`src/rtl/estimate_array.sv`:
```
// NCH-channel binarised-neuron estimator: XNOR-popcount accumulate, max-pool, shift/subtract normalise, sign activation.
// Optional SATURATE_EN: ACC saturates at +MAX and NORM clamps to [MIN, MAX] instead of wrapping.
module estimate_array #(
  parameter int unsigned DW         = 32,
  parameter int unsigned ACCW       = 16,
  parameter int unsigned NCH        = 4,
  parameter int unsigned NORM_SHIFT = 6
) (
  input  logic              clk,
  input  logic              reset,
  input  logic              in_valid,
  input  logic [2:0]        com_1,
  input  logic [DW-1:0]     data_1,
  input  logic [NCH*DW-1:0] param,
  output logic [NCH-1:0]    activ,
  output logic              activ_valid
);

  typedef enum logic [2:0] {
    CMD_INI   = 3'd0,
    CMD_ACC   = 3'd1,
    CMD_POOL  = 3'd2,
    CMD_NORM  = 3'd3,
    CMD_ACTIV = 3'd4
  } cmd_e;

  // Operand register must hold either a full XNOR word or a zero-extended ACCW-bit bias.
  localparam int unsigned OPW = (DW > ACCW) ? DW : ACCW;
  localparam logic [ACCW-1:0] MIN = {1'b1, {(ACCW-1){1'b0}}};

  if (ACCW < $clog2(DW) + 2) begin : g_accw_check
    $error("estimate_array: ACCW=%0d too small for DW=%0d", ACCW, DW);
  end

  function automatic logic [ACCW-1:0] popcount2(input logic [DW-1:0] v);
    logic [ACCW-1:0] n;
    n = '0;
    for (int unsigned i = 0; i < DW; i++) begin
      n = n + ACCW'(v[i]);
    end
    return n << 1;
  endfunction

  logic                       s1_valid;
  cmd_e                       s1_com;
  logic [NCH-1:0][OPW-1:0]    s1_op;
  logic [NCH-1:0][OPW-1:0]    op_d;
  logic [NCH-1:0][ACCW-1:0]   acc_q;
  logic [NCH-1:0][ACCW-1:0]   pool_q;
  logic [NCH-1:0][ACCW-1:0]   acc_next;
  logic [NCH-1:0][ACCW-1:0]   norm_next;

  always_comb begin
    op_d = '0;
    for (int unsigned c = 0; c < NCH; c++) begin
      if (com_1 == CMD_ACC) begin
        op_d[c] = OPW'(~(data_1 ^ param[c*DW +: DW]));
      end else begin
        op_d[c] = OPW'(param[c*DW +: DW]);
      end
    end
  end

  always_ff @(posedge clk) begin
    s1_com <= cmd_e'(com_1);
    s1_op  <= op_d;
  end

  for (genvar g = 0; g < NCH; g++) begin : g_ch
    logic [ACCW-1:0] bias;
    logic [ACCW-1:0] inc;
    assign bias = s1_op[g][ACCW-1:0];
    assign inc  = popcount2(s1_op[g][DW-1:0]);
`ifdef SATURATE_EN
    localparam logic [ACCW-1:0] MAX = {1'b0, {(ACCW-1){1'b1}}};
    localparam int unsigned NW = ACCW + NORM_SHIFT + 1;
    logic [ACCW:0]          sum_ext;
    logic signed [NW-1:0]   norm_full;
    // inc is never negative, so only upward overflow has to be caught.
    assign sum_ext     = {acc_q[g][ACCW-1], acc_q[g]} + {1'b0, inc};
    assign acc_next[g] = ($signed(sum_ext) > $signed({1'b0, MAX})) ? MAX : sum_ext[ACCW-1:0];
    assign norm_full   = (NW'(signed'(pool_q[g])) <<< NORM_SHIFT) - NW'(signed'(bias));
    assign norm_next[g] = (norm_full > NW'(signed'(MAX))) ? MAX :
                          (norm_full < NW'(signed'(MIN))) ? MIN : norm_full[ACCW-1:0];
`else
    assign acc_next[g]  = acc_q[g] + inc;
    assign norm_next[g] = (pool_q[g] << NORM_SHIFT) - bias;
`endif
  end

  always_ff @(posedge clk) begin
    if (reset) begin
      s1_valid    <= 1'b0;
      acc_q       <= '0;
      pool_q      <= {NCH{MIN}};
      activ       <= '0;
      activ_valid <= 1'b0;
    end else begin
      s1_valid    <= in_valid;
      activ_valid <= s1_valid && (s1_com == CMD_ACTIV);
      if (s1_valid) begin
        for (int unsigned c = 0; c < NCH; c++) begin
          case (s1_com)
            CMD_INI: begin
              acc_q[c]  <= s1_op[c][ACCW-1:0];
              pool_q[c] <= MIN;
            end
            CMD_ACC: acc_q[c] <= acc_next[c];
            CMD_POOL: begin
              if ($signed(acc_q[c]) > $signed(pool_q[c])) pool_q[c] <= acc_q[c];
              acc_q[c] <= s1_op[c][ACCW-1:0];
            end
            CMD_NORM:  pool_q[c] <= norm_next[c];
            CMD_ACTIV: activ[c]  <= pool_q[c][ACCW-1];
            default: ;
          endcase
        end
      end
    end
  end

endmodule

```
`config.mk`:
```
export PLATFORM = asap7
export DESIGN_NAME = estimate_array
export DESIGN_NICKNAME = d
export VERILOG_FILES = /design/src/rtl/estimate_array.sv
export SDC_FILE = /design/constraint.sdc
export NUM_CORES = 1
export LEC_CHECK = 0
export ABC_CLOCK_PERIOD_IN_PS = 630
export BUFFER_PORTS_ARGS = -buffer_cell BUFx4_ASAP7_75t_R
export CAP_MARGIN = 20
export CORE_MARGIN = 0.75
export CORE_UTILIZATION = 55
export CORNER = BC
export DETAILED_ROUTE_END_ITERATION = 16
export PLACE_DENSITY = 0.89
export RECOVER_POWER = 100
export SYNTH_ARGS = -nofsm -noshare
export SYNTH_HDL_FRONTEND = slang
export SYNTH_SLANG_ARGS = --single-unit
```
`constraint.sdc`:
```
# times in ps, capacitances in fF
create_clock -name clk -period 630 [get_ports clk]
set_input_delay 63 -clock clk [delete_from_list [all_inputs] [get_ports clk]]
set_output_delay 63 -clock clk [all_outputs]
set_load 2 [all_outputs]
```
==> metrics.txt, run 1 <==
outcome=finished, violations left; failing checks=setup timing; Setup WS pre-CTS=-81.0 ps; LEAKAGE=0.215 µW; HP Class=in2reg; post-synthesis async set-or-reset flop share=0; reg-to-reg slack, setup=-76 ps; Crit Path Max Fanout=6; Worst Setup End Kind=flip-flop; placer congestion estimate=0.625; crit path from=g_ch[0].bias[1]$_DFF_P_; CTS Sinks=265; vias=19800; IO buf count=170; Seq cells post-synth=265; Syn Inst Count=2114; setup ws final=-76.1 ps; Clock H-tree levels=1; first-pass GRT wire length=9.68 mm; primary flip-flop cell chosen by synthesis mapping=DFFHQNx1; Die X=23.9 µm; final setup fails=47; XOR/XNOR share of the synthesized area=0.163; worst vdd ir=0.00904 V; CP delay by family, top=adder cells; final clock skew=7.19 ps; max frequency=1.42 GHz; drt wl/cell=2.59 µm; Mapped Area=275 µm²; largest family of logic cells by synthesized area=compound AO/OA/AOI/OAI gates; initial drt markers=532; fin. max-slew vios=0; kind of critical path=reg2reg; most common cell after layout, fill and taps aside=INVx1; GRT overflow=0; Worst Path Required=681 ps; CP max stage cell=FAx1; CTS tree=done; # DRC=0; drt first pass iters=6; syn avg cell area=0.130 µm²; antenna viol nets, final=0; CP dominant cell by count=FAx1; die area=569 µm²; Synth Warn #=1; adder-cell share of the synthesized area=0.116; post-synthesis sequential area ratio=0.281; synth-to-layout area growth=12.3%; CTS Buffer Depth=3; Antenna Cells=0; Top Ports=171; max_cap viols=0; vias per std cell=7.87; Yosys cell types=44; most frequent cells in the layout=313 x INVx1, 262 x DFFHQNx1, 237 x XNOR2x2, 170 x BUFx4; # fillers=1967; hold_sp=com_1[2]; Setup TNS=-2152 ps; M2 Wirelength=2.04 mm; final hold vios=0; initial core utilization=0.557; reg-to-reg startpoint=g_ch[0].bias[1]$_DFF_P_; Slew @ Worst Pin=228 ps; WL final=6.53 mm; CORE AREA=494 µm²; Rel. slew slack=0.288; largest net degree at the start of global routing=68; RSZ-0062 raised after global routing=yes; Final Critical Period=706 ps; Worst-path clk slew=18 ps; clock latency on the worst-skew pair=65 ps; startpoint types=flip-flop; period utilisation layout=1.12; Die Span Y=23.9 µm; Bufs and invs on worst path=9; ratio of cells with drive above 1 in the final layout=0.434; root buffer cell=BUFx8; Pwr per Cell Area=14600 nW/µm²; Simple-Gate Fraction of Synth Area=0.164; TritonCTS buffer count=15; Net count, final=2631; DP HPWL=4.90 mm; Worst EP arrival=757 ps; vias in the first global route=18400; post-synthesis compound-gate area fraction=0.196; syn_nets=2399; GRT Util Overall=0.134; M4 Wirelength=867 µm; M3 routed WL=3.40 mm; Crit path largest cell delay=50 ps; Row Count=82
report_power, final:
part / switching (µW) / internal, µW / total [µW]
combinational: 1560 / 1740 / 3300
sequential: 47.0 / 671 / 718
clock: 234 / 269 / 504
state kept, by name, indices dropped and copies added (netlist names):
name,count
g_ch.bias,64
activ_valid,1
activ,4
pool_q,64
acc_q,64
s1_valid,1
s1_op,64
s1_com,3
cells in the mapped netlist, types with 5 or more instances:
library cell,n,share of area
AND2x2,92,0.029
AND3x1,48,0.015
AND4x1,14,0.0052
AO21x1,127,0.040
AO221x1,33,0.017
AO22x1,19,0.0091
AOI211x1,18,0.011
AOI21x1,37,0.016
AOI221x1,6,0.0045
AOI22x1,8,0.0042
BUFx2,88,0.023
BUFx3,8,0.0025
DFFHQNx1,265,0.28
FAx1,119,0.088
INVx1,324,0.052
MAJx2,58,0.028
NAND2x1,140,0.045
NAND3x1,5,0.0029
NOR2x1,51,0.016
OA211x2,91,0.039
OA21x2,75,0.028
OAI21x1,22,0.0093
OAI22x1,8,0.0042
OR2x2,52,0.017
OR3x1,66,0.021
OR4x1,21,0.0078
OR5x1,7,0.0030
XNOR2x2,237,0.14
XOR2x2,38,0.022
area by class of cell:
type	instances	area, µm²	area share
flip-flops and latches	265	77.3	0.250
well taps	164	4.78	0.0155
clock inverters	4	0.379	0.00123
repair buffers	314	30.0	0.0972
clock buffers	21	5.90	0.0191
inverters	326	14.4	0.0468
multi-input cells	1424	176	0.570
logic make-up after synthesis:
logic type               Yosys count
buffers and inverters            427
adder cells (fa/ha/maj)          177
flip-flops                       265
AO/OA/AOI/OAI                    465
XOR/XNOR                         279
AND/OR/NAND/NOR                  501
stage by stage:
stage / cells / area (µm²) / power (µW) / util / hold WS (ps)
after floorplan: 2114 / 275 / 3210 / - / 40.9
after global placement: 2446 / 298 / 3710 / 0.604 / 42.9
after detailed placement: 2446 / 298 / 3790 / 0.604 / 43.6
after CTS: 2501 / 307 / 4380 / 0.622 / 2.01
after global routing: 2518 / 309 / 4630 / 0.625 / 0.632
final: 2518 / 309 / 4520 / 0.625 / 1.68
metal layers:
layer	GRT usage	vias up	part of all wire
M3	0.299	1657	0.52
M1	-	7147	-
M6	0	0	0
M7	0	-	0
M2	0.296	10900	0.31
M4	0.0274	161	0.13
M5	0.0268	0	0.033
path summary, 6_finish.rpt:
kind	end	cells past startpoint
worst max-delay path	acc_q[15]$_SDFFE_PP0P_	27
worst min register to register	pool_q[46]$_SDFFE_PP0P_	1
worst min-delay path	s1_com[2]$_DFF_P_	1
worst max register to register	acc_q[15]$_SDFFE_PP0P_	27
what timing repair did:
item	in CTS	in global routing
hold buffers	0	0
pin swaps	75	52
setup endpoints to repair	48	48
setup buffers	30	18
cloned	2	0
gates resized for setup	16	6
Note: power is estimated with default switching activity, not from simulation.
==> run 2: changes to the inputs <==
--- a/config.mk
+++ b/config.mk
@@ -13,7 +13,7 @@
 export CORNER = BC
 export DETAILED_ROUTE_END_ITERATION = 16
 export PLACE_DENSITY = 0.89
-export RECOVER_POWER = 100
+export SETUP_SLACK_MARGIN = 2.0
 export SYNTH_ARGS = -nofsm -noshare
 export SYNTH_HDL_FRONTEND = slang
 export SYNTH_SLANG_ARGS = --single-unit
==> constraint.sdc (replaced) <==
# times in ps, capacitances in fF
create_clock -name clk -period 630 [get_ports clk]
set_input_delay 63 -clock clk [delete_from_list [all_inputs] [get_ports clk]]
set_output_delay 63 -clock clk [all_outputs]
set_load 0.5 [all_outputs]
==> metrics.txt, run 2 (synthesis gave the netlist of run 1 again) <==
outcome=finished, violations left (unchanged); failing checks=setup timing (unchanged); synth-to-layout area growth=12.3% (about the same); hold_sp=com_1[1] (was com_1[2]); TritonCTS buffer count=15 (unchanged); Final Cell Area=309 µm² (about the same); drt wl/cell=2.63 µm (was 2.59 µm); Setup TNS=-2658 ps (was -2152 ps); max frequency=1.40 GHz (was 1.42 GHz); fin. max-slew vios=0 (unchanged); # DRC=0 (unchanged); vias per std cell=7.88 (was 7.87); final setup fails=47 (unchanged); GRT overflow=0 (unchanged); most common cell after layout, fill and taps aside=INVx1 (unchanged); final hold vios=0 (unchanged); root buffer cell=BUFx8 (unchanged); initial drt markers=490 (was 532); setup ws final=-84.9 ps (was -76.1 ps); max_cap viols=0 (unchanged); most frequent cells in the layout=314 x INVx1, 262 x DFFHQNx1, 237 x XNOR2x2, 170 x BUFx4, 138 x NAND2x1 (was 313 x INVx1, 262 x DFFHQNx1, 237 x XNOR2x2, 170 x BUFx4); Net count, final=2624 (was 2631); Rel. slew slack=0.164 (was 0.288); ratio of cells with drive above 1 in the final layout=0.432 (was 0.434); clock latency on the worst-skew pair=66 ps (was 65 ps); reg-to-reg startpoint=s1_op[19]$_DFF_P_ (was g_ch[0].bias[1]$_DFF_P_); kind of critical path=reg2reg (unchanged); CTS tree=done (unchanged); sw frac=0.414 (was 0.407); # fillers=2003 (was 1967); Worst Setup End Kind=flip-flop (unchanged); vias=19800 (about the same); CP max stage cell=FAx1 (unchanged); Overall Power=4510 µW (was 4520 µW); GRT Util Overall=0.138 (was 0.134); Row Count=82 (unchanged); crit path from=s1_op[19]$_DFF_P_ (was g_ch[0].bias[1]$_DFF_P_); Pwr per Cell Area=14600 nW/µm² (about the same); Crit Path Max Fanout=6 (unchanged); first-pass GRT wire length=9.87 mm (was 9.68 mm); IO buf count=170 (unchanged); largest net degree at the start of global routing=74 (was 68); Worst EP arrival=764 ps (was 757 ps); Reg power frac=0.159 (about the same); LEAKAGE=0.215 µW (about the same); vias in the first global route=18300 (was 18400); WL final=6.61 mm (was 6.53 mm); Psw=1870 µW (was 1840 µW); initial core utilization=0.557 (unchanged); Crit path largest cell delay=53 ps (was 50 ps); final clock skew=7.10 ps (was 7.19 ps); Worst-path clk slew=18 ps (about the same); RSZ-0062 raised after global routing=yes (unchanged); hold slack=4.33 ps (was 1.68 ps); period utilisation layout=1.13 (was 1.12); CTS Sinks=265 (unchanged); die area=569 µm² (unchanged); HP Class=in2reg (unchanged); Worst Path Required=680 ps (was 681 ps); Die X=23.9 µm (unchanged); Slew @ Worst Pin=268 ps (was 228 ps); drt first pass iters=4 (was 6); startpoint types=flip-flop (unchanged); Final Critical Period=715 ps (was 706 ps); CTS Buffer Depth=3 (unchanged); CORE AREA=494 µm² (unchanged); DP HPWL=4.93 mm (was 4.90 mm); Die Span Y=23.9 µm (unchanged); internal power=2640 µW (was 2680 µW); Clock H-tree levels=1 (unchanged); Top Ports=171 (unchanged); Antenna Cells=0 (unchanged); Logic pwr share=0.738 (was 0.730); CP dominant cell by count=FAx1 (unchanged); worst vdd ir=0.00861 V (was 0.00904 V); placer congestion estimate=0.616 (was 0.625); placed cell area=298 µm² (about the same); clock power share=0.103 (was 0.111); hold_buf cts=0 (unchanged); antenna viol nets, final=0 (unchanged)
==> run 2: changes by cell type in the layout (fill, tap and decap cells not counted), moves of 2 or more <==
cell,delta
BUFx24,-2
BUFx3,-8
BUFx2,-4
BUFx6f,+3
INVx8,+2
CKINVDCx5p33,+2
BUFx12,-2
CKINVDCx6p67,+2
==> run 2: layout make-up <==
| type | count | area (µm²) | share of cell area |
|---|---|---|---|
| well taps | 164 | 4.78 | 0.0155 |
| repair buffers | 307 | 29.8 | 0.0965 |
| multi-input cells | 1424 | 176 | 0.570 |
| flip-flops and latches | 265 | 77.3 | 0.250 |
| inverters | 326 | 14.4 | 0.0467 |
| clock buffers | 15 | 4.37 | 0.0142 |
| clock inverters | 10 | 2.03 | 0.00656 |
==> run 2: power by group through the flow <==
stage | Clock [µW] | Combinational, µW | Sequential [µW]
2_1_floorplan | 0 | 2480 | 731
4_1_cts | 464 | 3190 | 717
3_5_place_dp | 0 | 3060 | 736
6_report | 465 | 3330 | 717
5_1_grt | 479 | 3430 | 718
3_3_place_gp | 0 | 2970 | 735
==> run 2: worst paths after layout <==
| check | slack [ps] | cells after the start | to |
|---|---|---|---|
| max | -85 | 28 | acc_q[12]$_SDFFE_PP0P_ |
| min | 4 | 1 | s1_com[1]$_DFF_P_ |
| max reg2reg | -85 | 28 | acc_q[12]$_SDFFE_PP0P_ |
| min reg2reg | 44 | 1 | pool_q[46]$_SDFFE_PP0P_ |
==> run 2: through the flow <==
stage                util  cells  setup WS, ps
floorplan               -   2114         -60.8
finish              0.625   2511         -84.9
global placement    0.603   2443         -56.6
detailed placement  0.603   2443         -79.0
global route        0.625   2511          -103
CTS                 0.622   2497         -57.4
==> run 2: layer usage <==
| layer | vias to the layer above | global-route usage | part of all wire | wire length, µm |
|---|---|---|---|---|
| M1 | 7138 | - | - | - |
| M2 | 10800 | 0.297 | 0.31 | 2020 |
| M3 | 1697 | 0.312 | 0.53 | 3490 |
| M4 | 159 | 0.0295 | 0.14 | 893 |
| M5 | 0 | 0.0260 | 0.030 | 196 |
| M6 | 0 | 0 | 0 | 0 |
| M7 | - | 0 | 0 | 0 |
==> run 2: timing repair <==
action | in CTS | in global routing
gates resized for setup | 17 | 5
pin swaps | 70 | 35
setup buffers | 29 | 16
endpoints found under the setup margin | 48 | 48
cloned | 2 | 0
==> run 2: critical path: cells and delay by family (launching register included) <==
family,cells,cell delay [ps]
AO/OA/AOI/OAI,3,36
XOR/XNOR,3,81
adder cells (fa/ha/maj),11,376
buffers and inverters,10,148
flip-flops,1,38
AND/OR/NAND/NOR,1,13
